Note: the PDK is modified. The flow below ran on ASAP7 with modified .lib files, in which the cells' delays, pin capacitances and power were randomly rescaled. The results are therefore not those of the original ASAP7. The other PDK files (.lef, .gds, wire RC) are unchanged.

## src/rtl/arc_halt_run_pkg.sv

```systemverilog
// Shared types for the ARC halt/run sequencer.
// State, requester and operation encodings plus counter widths.
package arc_halt_run_pkg;

    localparam int CNT_W  = 16;
    localparam int WAKE_W = 4;

    typedef enum logic [1:0] {
        S_IDLE,
        S_REQ,
        S_ACK_LOW,
        S_DONE
    } hr_state_e;

    typedef enum logic {
        RQ_DBG,
        RQ_PM
    } hr_who_e;

    typedef enum logic {
        OP_HALT,
        OP_RUN
    } hr_op_e;

    // True when the core is already in the state the op asks for.
    function automatic logic op_is_noop(hr_op_e op, logic halted);
        return (op == OP_HALT) ? halted : !halted;
    endfunction

endpackage

```

## src/rtl/arc_sync_2ff.sv

```systemverilog
// Two-flop synchronizer for a single level signal.
// Resets to 0 asynchronously.
module arc_sync_2ff (
    input  logic ref_clk,
    input  logic erst_n,
    input  logic d,
    output logic q
);

    logic meta;

    always_ff @(posedge ref_clk or negedge erst_n) begin
        if (!erst_n) begin
            meta <= 1'b0;
            q    <= 1'b0;
        end else begin
            meta <= d;
            q    <= meta;
        end
    end

endmodule

```

## src/rtl/arc_halt_run_seq.sv

```systemverilog
// Halt/run request sequencer between debug/PM hosts and the ARC core.
// Runs a 4-phase handshake with timeout and an independent wake pulse.
module arc_halt_run_seq
    import arc_halt_run_pkg::*;
#(
    parameter int TIMEOUT_CYCLES = 1024,
    parameter int WAKE_PULSE     = 4
) (
    input  logic ref_clk,
    input  logic erst_n,
    input  logic dbg_halt_req,
    input  logic dbg_run_req,
    input  logic pm_halt_req,
    input  logic pm_run_req,
    output logic dbg_done,
    output logic pm_done,
    output logic arc_halt_req_a,
    output logic arc_run_req_a,
    input  logic arc_halt_ack,
    input  logic arc_run_ack,
    input  logic sys_halt_r,
    input  logic sys_sleep_r,
    input  logic wake_req,
    output logic arc_wake_evt_a,
    input  logic err_clr,
    output logic err_timeout,
    output logic busy
);

    localparam logic [CNT_W-1:0]  CNT_LAST  = CNT_W'(TIMEOUT_CYCLES - 1);
    localparam logic [WAKE_W-1:0] WAKE_LAST = WAKE_W'(WAKE_PULSE - 1);

    logic halt_ack_s;
    logic run_ack_s;

    arc_sync_2ff u_sync_halt (
        .ref_clk (ref_clk),
        .erst_n  (erst_n),
        .d       (arc_halt_ack),
        .q       (halt_ack_s)
    );

    arc_sync_2ff u_sync_run (
        .ref_clk (ref_clk),
        .erst_n  (erst_n),
        .d       (arc_run_ack),
        .q       (run_ack_s)
    );

    hr_state_e        state;
    hr_who_e          who;
    hr_op_e           op;
    logic [CNT_W-1:0] phase_cnt;

    hr_who_e arb_who;
    hr_op_e  arb_op;
    logic    any_req;
    logic    ack_s;
    logic    cnt_last;

    always_comb begin
        arb_who = RQ_PM;
        arb_op  = OP_RUN;
        if (dbg_halt_req) begin
            arb_who = RQ_DBG;
            arb_op  = OP_HALT;
        end else if (dbg_run_req) begin
            arb_who = RQ_DBG;
            arb_op  = OP_RUN;
        end else if (pm_halt_req) begin
            arb_who = RQ_PM;
            arb_op  = OP_HALT;
        end
    end

    assign any_req  = dbg_halt_req | dbg_run_req | pm_halt_req | pm_run_req;
    assign ack_s    = (op == OP_HALT) ? halt_ack_s : run_ack_s;
    assign cnt_last = (phase_cnt == CNT_LAST);

    always_ff @(posedge ref_clk or negedge erst_n) begin
        if (!erst_n) begin
            state          <= S_IDLE;
            who            <= RQ_DBG;
            op             <= OP_HALT;
            phase_cnt      <= '0;
            arc_halt_req_a <= 1'b0;
            arc_run_req_a  <= 1'b0;
            dbg_done       <= 1'b0;
            pm_done        <= 1'b0;
            err_timeout    <= 1'b0;
            busy           <= 1'b0;
        end else begin
            dbg_done <= 1'b0;
            pm_done  <= 1'b0;
            // A timeout below overrides this clear in the same cycle.
            if (err_clr) begin
                err_timeout <= 1'b0;
            end
            unique case (state)
                S_IDLE: begin
                    if (any_req) begin
                        who       <= arb_who;
                        op        <= arb_op;
                        busy      <= 1'b1;
                        phase_cnt <= '0;
                        if (op_is_noop(arb_op, sys_halt_r)) begin
                            state    <= S_DONE;
                            dbg_done <= (arb_who == RQ_DBG);
                            pm_done  <= (arb_who == RQ_PM);
                        end else begin
                            state          <= S_REQ;
                            arc_halt_req_a <= (arb_op == OP_HALT);
                            arc_run_req_a  <= (arb_op == OP_RUN);
                        end
                    end
                end
                S_REQ: begin
                    phase_cnt <= phase_cnt + 16'd1;
                    if (ack_s) begin
                        state          <= S_ACK_LOW;
                        phase_cnt      <= '0;
                        arc_halt_req_a <= 1'b0;
                        arc_run_req_a  <= 1'b0;
                    end else if (cnt_last) begin
                        state          <= S_DONE;
                        arc_halt_req_a <= 1'b0;
                        arc_run_req_a  <= 1'b0;
                        err_timeout    <= 1'b1;
                        dbg_done       <= (who == RQ_DBG);
                        pm_done        <= (who == RQ_PM);
                    end
                end
                S_ACK_LOW: begin
                    phase_cnt <= phase_cnt + 16'd1;
                    if (!ack_s) begin
                        state    <= S_DONE;
                        dbg_done <= (who == RQ_DBG);
                        pm_done  <= (who == RQ_PM);
                    end else if (cnt_last) begin
                        state       <= S_DONE;
                        err_timeout <= 1'b1;
                        dbg_done    <= (who == RQ_DBG);
                        pm_done     <= (who == RQ_PM);
                    end
                end
                S_DONE: begin
                    state <= S_IDLE;
                    busy  <= 1'b0;
                end
                default: begin
                    state <= S_IDLE;
                    busy  <= 1'b0;
                end
            endcase
        end
    end

    // wake_left counts the pulse cycles still owed after the current one.
    logic [WAKE_W-1:0] wake_left;

    always_ff @(posedge ref_clk or negedge erst_n) begin
        if (!erst_n) begin
            arc_wake_evt_a <= 1'b0;
            wake_left      <= '0;
        end else if (wake_req && sys_sleep_r) begin
            arc_wake_evt_a <= 1'b1;
            wake_left      <= WAKE_LAST;
        end else if (arc_wake_evt_a) begin
            if (!sys_sleep_r || wake_left == '0) begin
                arc_wake_evt_a <= 1'b0;
            end else begin
                wake_left <= wake_left - 4'd1;
            end
        end
    end

endmodule
```

## config.mk

```make
export PLATFORM = asap7
export DESIGN_NAME = arc_halt_run_seq
export DESIGN_NICKNAME = d
export VERILOG_FILES = /design/src/rtl/arc_halt_run_pkg.sv /design/src/rtl/arc_sync_2ff.sv /design/src/rtl/arc_halt_run_seq.sv
export SDC_FILE = /design/constraint.sdc
export NUM_CORES = 1
export LEC_CHECK = 0
export BC_NLDM_LIB_FILES = /design/modified/asap7sc7p5t_AO_RVT_FF_nldm_211120.lib /design/modified/asap7sc7p5t_INVBUF_RVT_FF_nldm_220122.lib /design/modified/asap7sc7p5t_OA_RVT_FF_nldm_211120.lib /design/modified/asap7sc7p5t_SIMPLE_RVT_FF_nldm_211120.lib /design/modified/asap7sc7p5t_SEQ_RVT_FF_nldm_220123.lib
export BUFFER_PORTS_ARGS = -buffer_cell BUFx2_ASAP7_75t_R
export CAP_MARGIN = 20
export CORE_ASPECT_RATIO = 0.5
export CORE_MARGIN = 0.5
export CORE_UTILIZATION = 49
export CORNER = BC
export DETAILED_ROUTE_END_ITERATION = 8
export PLACE_DENSITY = 0.68
export SKIP_CTS_REPAIR_TIMING = 1
export SLEW_MARGIN = 25
export SYNTH_ARGS = -nofsm -noshare
export SYNTH_HDL_FRONTEND = slang
export SYNTH_HIERARCHICAL = 1
export SYNTH_MINIMUM_KEEP_SIZE = 0
export SYNTH_SLANG_ARGS = --single-unit
```

## constraint.sdc

```tcl
# times in ps, capacitances in fF
create_clock -name ref_clk -period 460 [get_ports ref_clk]
set_clock_uncertainty 15 [all_clocks]
set_input_delay 138 -clock ref_clk [delete_from_list [all_inputs] [get_ports ref_clk]]
set_output_delay 138 -clock ref_clk [all_outputs]
set_load 2 [all_outputs]
```

## asap7_excerpts/config.mk

```make
# Excerpt of asap7/config.mk
# The design's config.mk overrides what is set with ?=.
export DONT_USE_CELLS          = *x1p*_ASAP7* *xp*_ASAP7*
export DONT_USE_CELLS          += SDF* ICG*
export IO_PLACER_H             ?= M4
export IO_PLACER_V             ?= M5
export PLACE_DENSITY ?= 0.60
export MIN_ROUTING_LAYER       ?= M2
export MIN_CLK_ROUTING_LAYER   ?= M4
export MAX_ROUTING_LAYER       ?= M7
```

## asap7_excerpts/tech.lef

```lef
# Excerpt of asap7/lef/asap7_tech_1x_201209.lef
LAYER M1
  TYPE ROUTING ;
  DIRECTION VERTICAL ;
  PITCH 0.036 ;
  WIDTH 0.018 ;
END M1
LAYER M2
  TYPE ROUTING ;
  DIRECTION HORIZONTAL ;
  WIDTH 0.018 ;
  PITCH 0.045 0.036 ;
END M2
LAYER M3
  TYPE ROUTING ;
  DIRECTION VERTICAL ;
  PITCH 0.036 ;
  WIDTH 0.018 ;
END M3
LAYER M4
  TYPE ROUTING ;
  DIRECTION HORIZONTAL ;
  PITCH 0.048 ;
  WIDTH 0.024 ;
END M4
LAYER M5
  TYPE ROUTING ;
  DIRECTION VERTICAL ;
  PITCH 0.048 ;
  WIDTH 0.024 ;
END M5
LAYER M6
  TYPE ROUTING ;
  DIRECTION HORIZONTAL ;
  PITCH 0.064 ;
  WIDTH 0.032 ;
END M6
LAYER M7
  TYPE ROUTING ;
  DIRECTION VERTICAL ;
  PITCH 0.064 ;
  WIDTH 0.032 ;
  TYPE ROUTING ;
  DIRECTION VERTICAL ;
END M7
# Excerpt of asap7/lef/asap7sc7p5t_28_R_1x_220121a.lef
SITE asap7sc7p5t
  CLASS CORE ;
  SIZE 0.054 BY 0.270 ;
END asap7sc7p5t
```

## asap7_excerpts/setRC.tcl

```tcl
# Excerpt of asap7/setRC.tcl
# kohm/um and fF/um, for estimates until the routed wires are extracted.
set_layer_rc -layer M2 -resistance 4.62311E-02 -capacitance 1.84542E-01
set_layer_rc -layer M3 -resistance 3.63251E-02 -capacitance 1.53955E-01
set_layer_rc -layer M4 -resistance 2.03083E-02 -capacitance 1.89434E-01
set_layer_rc -layer M5 -resistance 1.93005E-02 -capacitance 1.71593E-01
set_layer_rc -layer M6 -resistance 1.18619E-02 -capacitance 1.76146E-01
set_layer_rc -layer M7 -resistance 1.25311E-02 -capacitance 1.47030E-01
set_wire_rc -signal -resistance 3.23151E-02 -capacitance 1.73323E-01
set_wire_rc -clock -resistance 5.13971E-02 -capacitance 1.44549E-01
```

## asap7_excerpts/modified/cells.lib

```liberty
/* modified .lib (not the original values) */
/* An excerpt, not the whole library; the values are the modified ones that the flow read. It holds,
   for a selection of cell families, the type with the most total area after synthesis of the first
   run. Some cells of the worst setup path after layout of the first run are included. Delay tables
   are given for some arcs of that path, cut to the rows and columns near its slews and loads. Of an
   arc's conditions, only those that set its delay on the path are kept. The other tables are
   samples, cut to their first index points. Units and nominal conditions, the same in each file,
   are given once. Other cells, attributes and tables are omitted. */
/* /design/modified/asap7sc7p5t_AO_RVT_FF_nldm_211120.lib (modified) */
library (asap7sc7p5t_AO_RVT_FF_nldm_211120) {
  delay_model : table_lookup;
  capacitive_load_unit (1,ff);
  leakage_power_unit : "1pW";
  time_unit : "1ps";
  voltage_unit : "1V";
  nom_voltage : 0.77;
  lu_table_template (delay_template_7x7_x1) {
    variable_1 : input_net_transition;
    variable_2 : total_output_net_capacitance;
  }
  power_lut_template (power_template_7x7_x1) {
    variable_1 : input_transition_time;
    variable_2 : total_output_net_capacitance;
  }
  cell (AO21x1_ASAP7_75t_R) {
    area : 0.08748;
    leakage_power () {
      value : 85.2957;
    }
    pin (Y) {
      direction : output;
      function : "(A1 * A2) + (B)";
      max_capacitance : 46.08;
      timing () {
        related_pin : "B";
        timing_sense : positive_unate;
        timing_type : combinational;
        when : "(!A1 * A2)";
        cell_rise (delay_template_7x7_x1) {
          index_1 ("10, 20");
          index_2 ("0.72, 1.44, 2.88, 5.76, 11.52, 23.04, 46.08");
          values ( \
            "16.3279, 19.235, 24.6587, 35.183, 56.0862, 97.7171, 180.91", \
            "19.2556, 22.2228, 27.7006, 38.2569, 59.148, 100.78, 183.971" \
          );
        }
      }
      internal_power () {
        related_pin : "B";
        when : "(!A1 * !A2)";
        rise_power (power_template_7x7_x1) {
          index_1 ("5, 10");
          index_2 ("0.72, 1.44");
          values ( \
            "0.0859485, 0.0899919", \
            "0.0818216, 0.0851488" \
          );
        }
      }
    }
    pin (A1) {
      direction : input;
      capacitance : 0.719209;
      rise_capacitance : 0.719209;
      fall_capacitance : 0.709453;
    }
    pin (A2) {
      direction : input;
      capacitance : 0.735641;
      rise_capacitance : 0.735641;
      fall_capacitance : 0.735441;
    }
    pin (B) {
      direction : input;
      capacitance : 0.735977;
      rise_capacitance : 0.727109;
      fall_capacitance : 0.735977;
    }
  }
}
/* /design/modified/asap7sc7p5t_INVBUF_RVT_FF_nldm_220122.lib (modified) */
library (asap7sc7p5t_INVBUF_RVT_FF_nldm_211120) {
  lu_table_template (delay_template_7x7_x1) {
    variable_1 : input_net_transition;
    variable_2 : total_output_net_capacitance;
  }
  cell (BUFx2_ASAP7_75t_R) {
    area : 0.0729;
    leakage_power () {
      value : 137.426;
    }
    pin (Y) {
      direction : output;
      function : "A";
      max_capacitance : 92.16;
      timing () {
        related_pin : "A";
        timing_sense : positive_unate;
        timing_type : combinational;
        cell_fall (delay_template_7x7_x1) {
          index_1 ("5, 10");
          index_2 ("1.44, 2.88, 5.76");
          values ( \
            "12.1895, 14.201, 17.6731", \
            "13.68, 15.693, 19.1385" \
          );
        }
      }
    }
    pin (A) {
      direction : input;
      capacitance : 0.559731;
      rise_capacitance : 0.559731;
      fall_capacitance : 0.559405;
    }
  }
  cell (INVx1_ASAP7_75t_R) {
    area : 0.04374;
    leakage_power () {
      value : 30.0069;
    }
    pin (Y) {
      direction : output;
      function : "!A";
      max_capacitance : 46.08;
      timing () {
        related_pin : "A";
        timing_sense : negative_unate;
        timing_type : combinational;
        cell_rise (delay_template_7x7_x1) {
          index_1 ("5, 10, 20");
          index_2 ("0.72, 1.44, 2.88");
          values ( \
            "6.43508, 8.88193, 13.6732", \
            "8.26634, 10.9655, 15.7353", \
            "10.8579, 14.4433, 20.0929" \
          );
        }
      }
    }
    pin (A) {
      direction : input;
      capacitance : 0.923017;
      rise_capacitance : 0.922965;
      fall_capacitance : 0.923017;
    }
  }
}
/* /design/modified/asap7sc7p5t_OA_RVT_FF_nldm_211120.lib (modified) */
library (asap7sc7p5t_OA_RVT_FF_nldm_211120) {
  lu_table_template (delay_template_7x7_x1) {
    variable_1 : input_net_transition;
    variable_2 : total_output_net_capacitance;
  }
  power_lut_template (power_template_7x7_x1) {
    variable_1 : input_transition_time;
    variable_2 : total_output_net_capacitance;
  }
  cell (OA21x2_ASAP7_75t_R) {
    area : 0.10206;
    pin (Y) {
      direction : output;
      function : "(A1 * B) + (A2 * B)";
      max_capacitance : 92.16;
      timing () {
        related_pin : "A2";
        timing_sense : positive_unate;
        timing_type : combinational;
        cell_rise (delay_template_7x7_x1) {
          index_1 ("10, 20");
          index_2 ("1.44, 2.88");
          values ( \
            "17.92, 20.6621", \
            "20.8643, 23.5993" \
          );
        }
      }
    }
    pin (A1) {
      direction : input;
      capacitance : 0.680193;
      rise_capacitance : 0.671132;
      fall_capacitance : 0.680193;
    }
    pin (A2) {
      direction : input;
      capacitance : 0.713339;
      rise_capacitance : 0.713339;
      fall_capacitance : 0.713263;
    }
    pin (B) {
      direction : input;
      capacitance : 0.699953;
      rise_capacitance : 0.699953;
      fall_capacitance : 0.692177;
    }
  }
  cell (OAI21x1_ASAP7_75t_R) {
    area : 0.11664;
    leakage_power () {
      value : 82.4171;
    }
    pin (Y) {
      direction : output;
      function : "(!A1 * !A2) + (!B)";
      max_capacitance : 46.08;
      internal_power () {
        related_pin : "B";
        when : "(!A1 * A2)";
        rise_power (power_template_7x7_x1) {
          index_1 ("5, 10");
          index_2 ("0.72, 1.44, 2.88");
          values ( \
            "0.399015, 0.40673, 0.417461", \
            "0.389771, 0.394427, 0.404264" \
          );
        }
      }
    }
    pin (A1) {
      direction : input;
      capacitance : 1.36313;
      rise_capacitance : 1.36313;
      fall_capacitance : 1.34741;
    }
    pin (A2) {
      direction : input;
      capacitance : 1.18681;
      rise_capacitance : 1.18537;
      fall_capacitance : 1.18681;
    }
    pin (B) {
      direction : input;
      capacitance : 1.51678;
      rise_capacitance : 1.5161;
      fall_capacitance : 1.51678;
    }
  }
}
/* /design/modified/asap7sc7p5t_SIMPLE_RVT_FF_nldm_211120.lib (modified) */
library (asap7sc7p5t_SIMPLE_RVT_FF_nldm_250407) {
  lu_table_template (delay_template_7x7) {
    variable_1 : input_net_transition;
    variable_2 : total_output_net_capacitance;
  }
  cell (AND2x2_ASAP7_75t_R) {
    area : 0.08748;
    cell_leakage_power : 110.581;
    leakage_power () {
      value : 110.581;
    }
    pin (Y) {
      direction : output;
      function : "(A * B)";
      max_capacitance : 92.16;
      timing () {
        related_pin : "A";
        timing_sense : positive_unate;
        timing_type : combinational;
        cell_rise (delay_template_7x7) {
          index_1 ("5, 10");
          index_2 ("1.44, 2.88");
          values ( \
            "14.3666, 16.8266", \
            "15.3255, 17.7832" \
          );
        }
      }
    }
    pin (A) {
      direction : input;
      capacitance : 0.672977;
      rise_capacitance : 0.672977;
      fall_capacitance : 0.659541;
    }
    pin (B) {
      direction : input;
      capacitance : 0.686643;
      rise_capacitance : 0.685605;
      fall_capacitance : 0.686643;
    }
  }
  cell (NAND2x1_ASAP7_75t_R) {
    area : 0.08748;
    cell_leakage_power : 72.2926;
    leakage_power () {
      value : 72.2926;
    }
    pin (Y) {
      direction : output;
      function : "(!A) + (!B)";
      max_capacitance : 46.08;
      timing () {
        related_pin : "A";
        timing_sense : negative_unate;
        timing_type : combinational;
        cell_rise (delay_template_7x7) {
          index_1 ("5, 10");
          index_2 ("0.72, 1.44");
          values ( \
            "7.21209, 9.0742", \
            "8.7364, 10.6096" \
          );
        }
      }
    }
    pin (A) {
      direction : input;
      capacitance : 1.10056;
      rise_capacitance : 1.10056;
      fall_capacitance : 1.06622;
    }
    pin (B) {
      direction : input;
      capacitance : 1.10216;
      rise_capacitance : 1.10052;
      fall_capacitance : 1.10216;
    }
  }
  cell (NOR2x1_ASAP7_75t_R) {
    area : 0.08748;
    cell_leakage_power : 49.5427;
    leakage_power () {
      value : 49.5427;
    }
    pin (Y) {
      direction : output;
      function : "(!A * !B)";
      max_capacitance : 46.08;
      timing () {
        related_pin : "B";
        timing_sense : negative_unate;
        timing_type : combinational;
        cell_rise (delay_template_7x7) {
          index_1 ("20, 40");
          index_2 ("1.44, 2.88");
          values ( \
            "10.5932, 14.5679", \
            "13.4442, 18.634" \
          );
        }
      }
    }
    pin (A) {
      direction : input;
      capacitance : 1.35091;
      rise_capacitance : 1.30541;
      fall_capacitance : 1.35091;
    }
    pin (B) {
      direction : input;
      capacitance : 1.3692;
      rise_capacitance : 1.3692;
      fall_capacitance : 1.36677;
    }
  }
  cell (OR2x2_ASAP7_75t_R) {
    area : 0.08748;
    cell_leakage_power : 180.49;
    leakage_power () {
      value : 180.49;
    }
    pin (Y) {
      direction : output;
      function : "(A) + (B)";
      max_capacitance : 92.16;
    }
    pin (A) {
      direction : input;
      capacitance : 0.648754;
      rise_capacitance : 0.634507;
      fall_capacitance : 0.648754;
    }
    pin (B) {
      direction : input;
      capacitance : 0.646407;
      rise_capacitance : 0.646407;
      fall_capacitance : 0.645762;
    }
  }
  cell (OR4x1_ASAP7_75t_R) {
    area : 0.10206;
    pin (Y) {
      direction : output;
      function : "(A) + (B) + (C) + (D)";
      max_capacitance : 46.08;
      timing () {
        related_pin : "D";
        timing_sense : positive_unate;
        timing_type : combinational;
        cell_fall (delay_template_7x7) {
          index_1 ("5, 10, 20, 40");
          index_2 ("2.88, 5.76");
          values ( \
            "42.9807, 53.2814", \
            "44.005, 54.3048", \
            "45.9731, 56.2541", \
            "49.2304, 59.5992" \
          );
        }
      }
    }
    pin (A) {
      direction : input;
      capacitance : 0.742331;
      rise_capacitance : 0.742331;
      fall_capacitance : 0.740579;
    }
    pin (B) {
      direction : input;
      capacitance : 0.693419;
      rise_capacitance : 0.680423;
      fall_capacitance : 0.693419;
    }
    pin (C) {
      direction : input;
      capacitance : 0.691937;
      rise_capacitance : 0.677623;
      fall_capacitance : 0.691937;
    }
    pin (D) {
      direction : input;
      capacitance : 0.712401;
      rise_capacitance : 0.696837;
      fall_capacitance : 0.712401;
    }
  }
  cell (TIEHIx1_ASAP7_75t_R) {
    area : 0.04374;
    cell_leakage_power : 0.812955;
    leakage_power () {
      value : 0.812955;
    }
    pin (H) {
      direction : output;
      function : "1";
    }
  }
  cell (XNOR2x2_ASAP7_75t_R) {
    area : 0.16038;
    cell_leakage_power : 157.452;
    leakage_power () {
      value : 157.452;
    }
    pin (Y) {
      direction : output;
      function : "(A * B) + (!A * !B)";
      max_capacitance : 92.16;
      timing () {
        related_pin : "A";
        timing_sense : non_unate;
        timing_type : combinational;
        cell_rise (delay_template_7x7) {
          index_1 ("5, 10");
          index_2 ("1.44, 2.88, 5.76");
          values ( \
            "18.2471, 20.2424, 23.8247", \
            "19.2638, 21.2639, 24.8426" \
          );
        }
      }
    }
    pin (A) {
      direction : input;
      capacitance : 1.3528;
      rise_capacitance : 1.34479;
      fall_capacitance : 1.3528;
    }
    pin (B) {
      direction : input;
      capacitance : 1.26792;
      rise_capacitance : 1.26792;
      fall_capacitance : 1.14777;
    }
  }
}
/* /design/modified/asap7sc7p5t_SEQ_RVT_FF_nldm_220123.lib (modified) */
library (asap7sc7p5t_SEQ_RVT_FF_nldm_220123) {
  lu_table_template (delay_template_7x7) {
    variable_1 : input_net_transition;
    variable_2 : total_output_net_capacitance;
  }
  power_lut_template (passive_power_template_7x1) {
    variable_1 : input_transition_time;
  }
  cell (DFFASRHQNx1_ASAP7_75t_R) {
    area : 0.37908;
    leakage_power () {
      value : 215.458;
    }
    pin (QN) {
      direction : output;
      function : "IQN";
      max_capacitance : 46.08;
      timing () {
        related_pin : "CLK";
        timing_sense : non_unate;
        timing_type : rising_edge;
        cell_rise (delay_template_7x7) {
          index_1 ("5, 10");
          index_2 ("0.72, 1.44");
          values ( \
            "49.1354, 53.8328", \
            "51.1505, 55.8613" \
          );
        }
      }
    }
    pin (CLK) {
      direction : input;
      capacitance : 0.452837;
      rise_capacitance : 0.452837;
      fall_capacitance : 0.452662;
      internal_power () {
        when : "(!D * !RESETN * !SETN * !QN)";
        rise_power (passive_power_template_7x1) {
          index_1 ("5, 10");
          values ( \
            "0.22077, 0.217576" \
          );
        }
      }
    }
    pin (D) {
      direction : input;
      capacitance : 0.561086;
      rise_capacitance : 0.561086;
      fall_capacitance : 0.55846;
    }
    pin (RESETN) {
      direction : input;
      capacitance : 0.722618;
      rise_capacitance : 0.722618;
      fall_capacitance : 0.720273;
    }
    pin (SETN) {
      direction : input;
      capacitance : 1.04801;
      rise_capacitance : 1.0459;
      fall_capacitance : 1.04801;
    }
    ff (IQN,IQNN) {
      clear : "!SETN";
      clocked_on : "CLK";
      next_state : "!D";
      preset : "!RESETN";
    }
  }
}
```

The following results are with the modified .lib, not the original.
# The excerpt's cells in the synthesized netlist of the first run
# synth_cell_usage
lib_cell,n,total_area_um2
DFFASRHQNx1,35,13.268
OAI21x1,16,1.866
AO21x1,19,1.662
OA21x2,15,1.531
INVx1,26,1.137
OR2x2,9,0.787
NAND2x1,6,0.525
BUFx2,7,0.510
OR4x1,5,0.510
XNOR2x2,3,0.481
AND2x2,4,0.350
NOR2x1,4,0.350
TIEHIx1,3,0.131
other types (20),50,5.642
total,202,28.752

# Slew, load and delay along the final worst setup path of the first run
# Extracted parasitics: loads include the wires, and delays are computed at the effective capacitance, not at the whole load.
# layout_launch
path_kind,input port to flip-flop
port_arrival_ps,138.0
# layout_path_arcs
lib_cell,pins,edges,wire_delay_in_ps,input_transition_ps,fanout,load_fF,cell_delay_ps
BUFx2,A->Y,fall->fall,0.0,0.1,4,4.09,14.1
OR4x1,D->Y,fall->fall,0.3,12.7,3,3.23,45.7
NOR2x1,B->Y,fall->rise,0.3,29.9,2,2.05,13.8
AO21x1,B->Y,rise->rise,0.2,18.5,13,12.71,61.7
BUFx3,A->Y,rise->rise,2.5,113.5,6,5.57,28.3
AO21x1,B->Y,rise->rise,0.3,15.3,1,0.84,18.4
OA21x2,A2->Y,rise->rise,0.1,14.2,1,0.62,17.6
# layout_path_end
arrival_time_ps,341.3
required_time_ps,464.2
setup_slack_ps,123.0

The following results are with the modified .lib, not the original.
==> results.sh, run 1 <==
export IMPL_ant_nets=0
export IMPL_regMostFlops="phase_cnt"
export IMPL_ys_seq_area_frac=0.4615
export IMPL_pwr_share_clk=0.163
export IMPL_drtIter0Drc=54
export IMPL_boundaryPins=19
export IMPL_fin_area_sq_um=32.89
export IMPL_syn_area_per_cell_sq_um=0.1423
export IMPL_startpoint_type="input pin"
export IMPL_cts_clk_slew_worst_paths_ps=14
export IMPL_netSwitchingPower_mw=0.1995
export IMPL_dp_hpwl_microns=328.1
export IMPL_die_area_sq_um=75.93
export IMPL_numPortBuffers=18
export IMPL_post_route_drc_count=0
export IMPL_firstDrtPassIters=3
export IMPL_die_x_microns=11.83
export IMPL_crit_arrival_ps=341
export IMPL_slew_headroom=0.6304
export IMPL_core_sq_um=55.13
export IMPL_final_max_slew_viol_count=0
export IMPL_fillers=326
export IMPL_synth_area_leaders="DFFASRHQNx1 (46%), OAI21x1 (6.5%), AO21x1 (5.8%), OA21x2 (5.3%), INVx1 (4.0%)"
export IMPL_fmax_mhz=2967
export IMPL_hold_class="flop to flop"
export IMPL_cts_buffers=5
export IMPL_combPwrFrac=0.526
export IMPL_top_regs="phase_cnt (16), wake_left (4), state (2)"
export IMPL_synth_distinct_cells=33
export IMPL_p_total_mw=0.3760
export IMPL_p_leak_nw=17.50
export IMPL_wirelength_microns=451
export IMPL_cts_tree="done"
export IMPL_share_seq_of_total_power=0.311
export IMPL_fin_nets=264
export IMPL_largest_reg_flops=16
export IMPL_grt_max_degree=36
export IMPL_cts_buffer_depth=2
export IMPL_maxCapViolations=0
export IMPL_rsz0062_at_grt="false"
export IMPL_area_growth_pct=14.40
export IMPL_grt_pass1_vias=1774
export IMPL_place_area_sq_um=32.00
export IMPL_setup_tns_final_ps=0
export IMPL_worst_pin_slew_ps=118.3
export IMPL_period_share=0.7327
export IMPL_yosys_warnings=34
export IMPL_peakVddDrop_mv=3.897
export IMPL_status="complete, no violations"
export IMPL_num_vias=1970
export IMPL_crit_path_end_kind="flop"
export IMPL_worstPathMaxFanout=13
export IMPL_grt_pass1_wl_microns=773
export IMPL_fin_crit_ps=337.0
export IMPL_clock_latency_ps=37
export IMPL_row_count=19
export IMPL_report_final_hold_viol_count=0
export IMPL_yosys_area_top_type="DFFASRHQNx1"
export IMPL_powerDensity_nw_per_um2=11430
export IMPL_netSwitchingFraction=0.5306
export IMPL_wl_per_cell_microns=1.550
export IMPL_netlist_area_sq_um=28.75
export IMPL_root_buffer="BUFx4"
export IMPL_diodes=0
export IMPL_synth_top_area_frac=0.4615
export IMPL_postSynthCellCount=202
export IMPL_synth_seq_cells=35
export IMPL_clock_sink_count=35
export IMPL_power_internal_mw=0.1765
export IMPL_initial_utilization=0.5216
export IMPL_place_gp_congestion=0.5219
export IMPL_track_usage=0.07841
export IMPL_h_tree_depth=2
export IMPL_crit_type="input pin to flop"
export IMPL_fin_util=0.5967
export IMPL_drive_gt1_frac=0.2688
export IMPL_critical_path_required_ps=464
export IMPL_finalSetupViolCount=0
export IMPL_overflow=0
export IMPL_viasPerCell=6.770
export IMPL_fp_dieH_microns=6.417
worst paths after layout:
| kind | end | startpoint | cells past startpoint | slack [ps] |
|---|---|---|---|---|
| worst max-delay path | phase_cnt[4] | pm_run_req | 7 | 123 |
| worst min-delay path | u_sync_halt/q | u_sync_halt/meta | 1 | 32 |
| worst max register to register | phase_cnt[5] | state[1] | 5 | 138 |
| worst min register to register | u_sync_halt/q | u_sync_halt/meta | 1 | 32 |
| max in group asynchronous | phase_cnt[3] | erst_n | 1 | 317 |
| min in group asynchronous | wake_left[0] | erst_n | 1 | 89 |
placed cells by master, fill, tap and decap left out, types with 2 or more instances in the layout:
master	netlist	final
DFFASRHQNx1	35	35
TIEHIx1	3	35
INVx1	26	26
BUFx2	7	20
AO21x1	19	19
OAI21x1	16	16
OA21x2	15	15
OR3x1	9	9
OR2x2	9	9
AOI21x1	8	8
NAND2x1	6	6
OR4x1	5	5
BUFx4	0	5
AND2x2	4	4
NOR2x1	4	4
AND3x1	4	4
AO32x1	4	4
INVx2	4	4
XNOR2x2	3	3
OA211x2	3	3
AND4x1	2	2
AO22x1	2	2
OR5x1	2	2
AND5x1	2	2
area by class of cell:
cell class	instances	area, sq um	area share
Clock buffer	8	0.8894	0.02704
Tap cell	38	1.108	0.03369
Tie cell	35	1.531	0.04654
Sequential cell	35	13.27	0.4034
Timing Repair Buffer	19	1.400	0.04255
Multi-Input combinational cell	126	13.33	0.4051
Inverter	30	1.371	0.04167
metal layers:
metal | share of wire | routed length, microns | global-route usage | vias to the layer above
M5 | 0.016 | 7 | 0.01768 | 0
M3 | 0.51 | 229 | 0.1475 | 94
M7 | 0 | 0 | 0 | -
M2 | 0.40 | 180 | 0.1944 | 1090
M4 | 0.075 | 34 | 0.02782 | 21
M6 | 0 | 0 | 0 | 0
M1 | - | - | - | 765
per-stage QoR:
step | cells | worst slack, ps | hold WS (ps)
after floorplan | 234 | 131.5 | 30.69
after global placement | 283 | 87.34 | 31.23
after detailed placement | 283 | 85.42 | 32.18
after CTS | 291 | 124.7 | 32.60
after global routing | 291 | 118.3 | 33.33
final | 291 | 123.0 | 32.41
cell families after synthesis:
kind of cell	share of synthesized area
compound gates	0.2809
simple gates	0.1658
buf+inv	0.07049
flops	0.4615
xor+xnor	0.01673
other cells	0.004564
power groups by stage:
stage | Clock (mW) | Combinational (mW) | Sequential [mW]
finish | 0.0613 | 0.198 | 0.117
global route | 0.0658 | 0.208 | 0.119
CTS | 0.0623 | 0.198 | 0.117
detailed placement | 0 | 0.197 | 0.118
global placement | 0 | 0.197 | 0.117
floorplan | 0 | 0.190 | 0.103
cells in the mapped netlist, drive strengths merged:
| master | count |
|---|---|
| AO221 | 1 |
| AO21 | 20 |
| AOI21 | 8 |
| AND3 | 4 |
| OR4 | 6 |
| AND4 | 2 |
| INV | 30 |
| OA211 | 3 |
| AO211 | 1 |
| XNOR2 | 3 |
| OR3 | 9 |
| TIEHI | 3 |
| OR2 | 9 |
| OR5 | 2 |
| DFFASRHQN | 35 |
| AND5 | 2 |
| NOR2 | 4 |
| AO32 | 4 |
| OA21 | 15 |
| BUF | 8 |
| NAND3 | 1 |
| AND2 | 4 |
| AO22 | 2 |
| AOI221 | 1 |
| OAI21 | 16 |
| NOR3 | 1 |
| AOI211 | 1 |
| NAND2 | 6 |
| OAI22 | 1 |
critical path, stage by stage:
cell and delay (ps):
BUFx2 14, OR4x1 46, NOR2x1 14, AO21x1 62, BUFx3 28, AO21x1 18, OA21x2 18
No activity file was read; power rests on OpenSTA's default activity.
==> inputs of run 2 (changes only) <==
ABC_AREA = 1   (was default)
PLACE_DENSITY = 0.71   (was 0.68)
clock period = 290 ps   (was 460 ps; I/O delays follow)
The following results are with the modified .lib, not the original.
==> run 2 against run 1 <==
Setup slack worse by 86 ps. Sequential cell count unchanged. Die area rose by 5.6%. Wire length decreased by 7.3%. Register-to-register slack got worse by 100 ps. Total power is 44% higher. Synthesized area increased by 6.4%. First-iteration DRC count is 24% lower. Clock-buffer cell count did not move.
==> results.sh, run 2 <==
export IMPL_min_from="arc_run_ack"
export IMPL_numPortBuffers=18
export IMPL_synth_area_leaders="DFFASRHQNx1 (43%), NAND2x1 (7.1%), NOR2x1 (6.0%), OAI22x1 (5.7%), XOR2x2 (4.7%)"
export IMPL_peakVddDrop_mv=7.715
export IMPL_row_count=20
export IMPL_placed_cells=295
export IMPL_slew_headroom=0.6880
export IMPL_p_leak_nw=18.66
export IMPL_r2r_start="state[0]"
export IMPL_postSynthCellCount=210
export IMPL_netSwitchingFraction=0.5675
export IMPL_syn_area_per_cell_sq_um=0.1457
export IMPL_synth_compound_area_frac=0.1621
export IMPL_wl_m3_microns=210
export IMPL_regMostFlops="phase_cnt"
export IMPL_critical_path_required_ps=295
export IMPL_drive_gt1_frac=0.3118
export IMPL_post_route_drc_count=0
export IMPL_num_vias=1788
export IMPL_yosys_area_top_type="DFFASRHQNx1"
export IMPL_dp_hpwl_microns=318.1
export IMPL_crit_chain="INVx2, NOR2x1, INVx6, NAND2x2, INVx4, OA21x2, NOR2x2"
export IMPL_netlist_area_sq_um=30.59
export IMPL_wl_per_cell_microns=1.380
export IMPL_grt_max_degree=36
export IMPL_powerDensity_nw_per_um2=15630
export IMPL_root_buffer="BUFx4"
export IMPL_top_regs="phase_cnt (16), wake_left (4), state (2)"
export IMPL_final_max_slew_viol_count=0
export IMPL_synth_simple_area_share=0.2545
export IMPL_crit_family="flip-flops"
export IMPL_viasPerCell=5.901
export IMPL_track_usage=0.07108
export IMPL_pwr_share_clk=0.185
export IMPL_fin_crit_ps=253.3
export IMPL_hold_depth=1
export IMPL_h_tree_depth=2
export IMPL_m2_length_microns=173
export IMPL_initial_utilization=0.5092
export IMPL_ys_flop_type="DFFASRHQNx1"
export IMPL_setup_tns_final_ps=0
export IMPL_ant_nets=0
export IMPL_finalSetupViolCount=0
export IMPL_area_growth_pct=13.58
export IMPL_final_cell_mix="DFFASRHQNx1 (35), TIEHIx1 (35), NAND2x1 (25)"
export IMPL_cts_buffers=5
export IMPL_firstDrtPassIters=3
export IMPL_status="complete, no violations"
export IMPL_die_area_sq_um=80.18
export IMPL_power_internal_mw=0.2349
export IMPL_cts_tree="done"
export IMPL_startpoint_type="flop"
export IMPL_synth_seq_cells=35
export IMPL_cts_buffer_depth=2
export IMPL_overflow=0
export IMPL_core_sq_um=60.07
export IMPL_share_seq_of_total_power=0.274
export IMPL_worst_r2r_setup_slack_ps=37
export IMPL_place_ws_ps=35.70
export IMPL_synth_comb_area_leader="simple AND/OR/NAND/NOR gates"
export IMPL_crit_buf_inv=3
export IMPL_r2r_cells=7
export IMPL_place_gp_congestion=0.4963
export IMPL_slowest_delay_ps=80
export IMPL_clock_latency_ps=37
export IMPL_wirelength_microns=418
export IMPL_maxCapViolations=0
export IMPL_m4WireLength_microns=25
export IMPL_diodes=0
export IMPL_period_share=0.8735
export IMPL_worst_pin_slew_ps=99.84
export IMPL_die_x_microns=12.17
export IMPL_ys_seq_area_frac=0.4337
export IMPL_rsz0062_at_grt="false"
export IMPL_report_final_hold_viol_count=0
export IMPL_yosys_warnings=34
export IMPL_fp_dieH_microns=6.587
export IMPL_cts_clk_slew_worst_paths_ps=14
export IMPL_largest_reg_flops=16
export IMPL_instances_no_fill=303
export IMPL_crit_arrival_ps=258
export IMPL_fillers=318
export IMPL_synth_xor_area_frac=0.06292
export IMPL_netlist_top_cells_count="DFFASRHQNx1 (35), NAND2x1 (25), INVx1 (23)"
export IMPL_fmax_mhz=3947
export IMPL_synth_distinct_cells=28
export IMPL_async_flop_share=1.000
export IMPL_fin_nets=274
export IMPL_synth_top_area_frac=0.4337
export IMPL_boundaryPins=19
export IMPL_crit_path_end_kind="flop"
export IMPL_r2r_end="phase_cnt[3]"
export IMPL_layout_setup_ws_ps=36.67
export IMPL_worstPathMaxFanout=11
export IMPL_hold_class="input pin to flop"
export IMPL_combPwrFrac=0.540
export IMPL_synth_fa_ha_area_frac=0
export IMPL_yosysMostFrequentCell="DFFASRHQNx1"
export IMPL_grt_pass1_wl_microns=729
export IMPL_min_to="u_sync_run/meta"
export IMPL_grt_pass1_vias=1777
export IMPL_drtIter0Drc=41
export IMPL_netSwitchingPower_mw=0.3082
export IMPL_crit_slowest_cell="DFFASRHQNx1"
export IMPL_crit_type="flop to flop"
export IMPL_clock_sink_count=35
==> run 2: cell count changes after synthesis, moves of 6 or more <==
cell / previous run / this run
NOR2x2: 0 / 6
AO21x1: 19 / 6
NAND2x1: 6 / 25
AND2x2: 4 / 12
OR3x1: 9 / 0
OA21x2: 15 / 8
OR2x2: 9 / 2
XOR2x2: 0 / 9
OAI22x1: 1 / 12
NOR2x1: 4 / 21
OAI21x1: 16 / 10
==> run 2: cell families after synthesis <==
logic type,count (synthesis)
compound gates,42
simple gates,78
other cells,3
buf+inv,40
xor+xnor,12
flops,35
==> run 2: final cells by class <==
| cell class | count | area [sq um] | share of cell area |
|---|---|---|---|
| tie cells | 35 | 1.531 | 0.04406 |
| repair buffers | 20 | 1.487 | 0.04280 |
| well taps | 40 | 1.166 | 0.03357 |
| flip-flops and latches | 35 | 13.27 | 0.3819 |
| inverters | 33 | 1.691 | 0.04868 |
| clock buffers | 8 | 0.9331 | 0.02686 |
| multi-input cells | 132 | 14.67 | 0.4222 |
==> run 2: per-stage QoR <==
step	util	cell area (sq um)	hold slack [ps]	power (mW)
after floorplan	-	31.99	30.69	0.4257
after CTS	0.5784	34.74	27.91	0.5460
final	0.5784	34.74	27.84	0.5431
after detailed placement	0.5629	33.81	31.35	0.4450
after global placement	0.5629	33.81	30.95	0.4419
after global routing	0.5784	34.74	26.73	0.5654
==> run 2: how the worst max path moves through the flow <==
stage,startpoint,cells past startpoint,endpoint,slack [ps]
6_report,state[0],7,phase_cnt[3],37
5_1_grt,state[0],7,phase_cnt[3],32
4_1_cts,state[0],7,phase_cnt[3],39
3_5_place_dp,dbg_run_req,7,phase_cnt[0],36
3_3_place_gp,dbg_run_req,7,phase_cnt[0],38
2_1_floorplan,state[0],8,phase_cnt[3],56
==> run 2: power by group through the flow <==
| stage | Combinational [mW] | Sequential, mW | Clock (mW) |
|---|---|---|---|
| global route | 0.308 | 0.151 | 0.107 |
| CTS | 0.294 | 0.149 | 0.102 |
| floorplan | 0.277 | 0.149 | 0 |
| detailed placement | 0.294 | 0.151 | 0 |
| finish | 0.293 | 0.149 | 0.101 |
| global placement | 0.291 | 0.151 | 0 |
==> run 2: routing by layer <==
| layer | vias to the layer above | global-route usage | part of all wire |
|---|---|---|---|
| M7 | - | 0 | 0 |
| M3 | 64 | 0.1463 | 0.50 |
| M1 | 719 | - | - |
| M6 | 0 | 0 | 0 |
| M4 | 18 | 0.02641 | 0.060 |
| M5 | 0 | 0.01851 | 0.022 |
| M2 | 987 | 0.1580 | 0.41 |
==> inputs of run 3 (changes only) <==
ABC_AREA = default   (was 1)
The following results are with the modified .lib, not the original.
==> run 3 against run 2 <==
Sequential share of layout area increased by 0.90 points. Wire length increased by 13%. Worst hold slack improved by 0.77 ps. Clock power about the same. Critical path type unchanged.
==> results.sh, run 3 (synthesis results as in run 1) <==
export IMPL_grt_pass1_wl_microns=805
export IMPL_r2r_end="state[0]"
export IMPL_slew_headroom=0.6890
export IMPL_root_buffer="BUFx4"
export IMPL_wl_per_cell_microns=1.561
export IMPL_setup_tns_final_ps=0
export IMPL_row_count=19
export IMPL_maxCapViolations=0
export IMPL_report_final_hold_viol_count=0
export IMPL_m2_length_microns=202
export IMPL_rsz0062_at_grt="false"
export IMPL_finalSetupViolCount=0
export IMPL_h_tree_depth=2
export IMPL_hold_depth=1
export IMPL_grt_pass1_vias=1890
export IMPL_hold_class="input pin to flop"
export IMPL_p_leak_nw=19.39
export IMPL_track_usage=0.08246
export IMPL_min_from="arc_halt_ack"
export IMPL_worst_pin_slew_ps=99.53
export IMPL_dp_hpwl_microns=352.9
export IMPL_numPortBuffers=18
export IMPL_crit_slowest_cell="DFFASRHQNx1"
export IMPL_cts_tree="done"
export IMPL_drive_gt1_frac=0.3019
export IMPL_crit_chain="OR4x1, OR4x2, BUFx3, NOR2x1, OR3x1, OA211x2"
export IMPL_core_sq_um=55.13
export IMPL_num_vias=2048
export IMPL_die_x_microns=11.83
export IMPL_top_regs="phase_cnt (16), wake_left (4), state (2)"
export IMPL_fin_nets=276
export IMPL_final_max_slew_viol_count=0
export IMPL_initial_utilization=0.5216
export IMPL_ant_nets=0
export IMPL_crit_arrival_ps=275
export IMPL_r2r_start="phase_cnt[5]"
export IMPL_r2r_cells=6
export IMPL_critical_path_required_ps=294
export IMPL_regMostFlops="phase_cnt"
export IMPL_worstPathMaxFanout=5
export IMPL_final_cell_mix="DFFASRHQNx1 (35), TIEHIx1 (35), INVx1 (26)"
export IMPL_cts_buffer_depth=2
export IMPL_largest_reg_flops=16
export IMPL_post_route_drc_count=0
export IMPL_period_share=0.9344
export IMPL_boundaryPins=19
export IMPL_wirelength_microns=473
export IMPL_cts_buffers=5
export IMPL_drtIter0Drc=48
export IMPL_fin_crit_ps=271.0
export IMPL_powerDensity_nw_per_um2=18110
export IMPL_grt_max_degree=36
export IMPL_startpoint_type="flop"
export IMPL_diodes=0
export IMPL_overflow=0
export IMPL_cts_clk_slew_worst_paths_ps=14
export IMPL_worst_r2r_setup_slack_ps=19
export IMPL_die_area_sq_um=75.93
export IMPL_status="complete, no violations"
export IMPL_fp_dieH_microns=6.417
export IMPL_fin_util=0.6157
export IMPL_firstDrtPassIters=3
export IMPL_place_gp_congestion=0.5455
export IMPL_peakVddDrop_mv=7.285
export IMPL_crit_type="flop to flop"
export IMPL_fmax_mhz=3690
export IMPL_crit_path_end_kind="flop"
export IMPL_clock_sink_count=35
export IMPL_wl_m3_microns=226
export IMPL_slowest_delay_ps=64
export IMPL_m4WireLength_microns=35
export IMPL_viasPerCell=6.759
export IMPL_clock_latency_ps=37
export IMPL_min_to="u_sync_halt/meta"
export IMPL_area_growth_pct=18.05
[run 3: cell types whose count changed in the layout (fill, tap and decap cells not counted), moves of 8 or more]
cell / change
NOR2x1: -17
OAI22x1: -11
OR3x1: +9
NAND2x1: -19
XOR2x2: -9
AO21x1: +13
BUFx3: +11
AND2x2: -8
[run 3: per-layer routing]
layer,GRT usage,share of wire,vias to the layer above
M1,-,-,789
M2,0.2113,0.43,1138
M3,0.1538,0.48,107
M4,0.02568,0.074,14
M5,0.01654,0.017,0
M6,0,0,0
M7,0,0,-
[run 3: worst max-delay path by stage]
stage	start	endpoint	slack [ps]
floorplan	phase_cnt[4]	phase_cnt[15]	12
global placement	pm_halt_req	phase_cnt[7]	9
detailed placement	pm_halt_req	phase_cnt[7]	7
CTS	phase_cnt[5]	state[0]	21
global route	phase_cnt[5]	phase_cnt[12]	13
finish	phase_cnt[5]	state[0]	19
[run 3: worst max-delay path, delay by kind of cell (launching register included)]
family / cells / cell delay, ps
buf+inv: 1 / 18
flops: 1 / 64
simple gates: 4 / 134
compound gates: 1 / 21
[run 3: layout make-up]
class                           count  area [sq um]
Tie cell                           35         1.531
Inverter                           30         1.371
Clock buffer                        8        0.8894
Timing Repair Buffer               31         2.449
Tap cell                           38         1.108
Sequential cell                    35         13.27
Fill cell                         315         21.18
Multi-Input combinational cell    126         13.33
[run 3: through the flow]
stage               hold WS [ps]  setup WS (ps)  instances  instance area (sq um)  total power [mW]
floorplan                  30.69          12.46        234                  30.15            0.4645
global placement           30.83          9.496        295                  33.05            0.5111
detailed placement         31.30          6.757        295                  33.05            0.5186
CTS                        28.05          20.52        303                  33.94            0.6173
global route               27.04          12.66        303                  33.94            0.6415
finish                     28.61          19.03        303                  33.94            0.6147
[run 3: where the power goes]
part / internal, mW / switching [mW]
combinational: 0.121 / 0.237
clock: 0.0417 / 0.0567
sequential: 0.126 / 0.0323
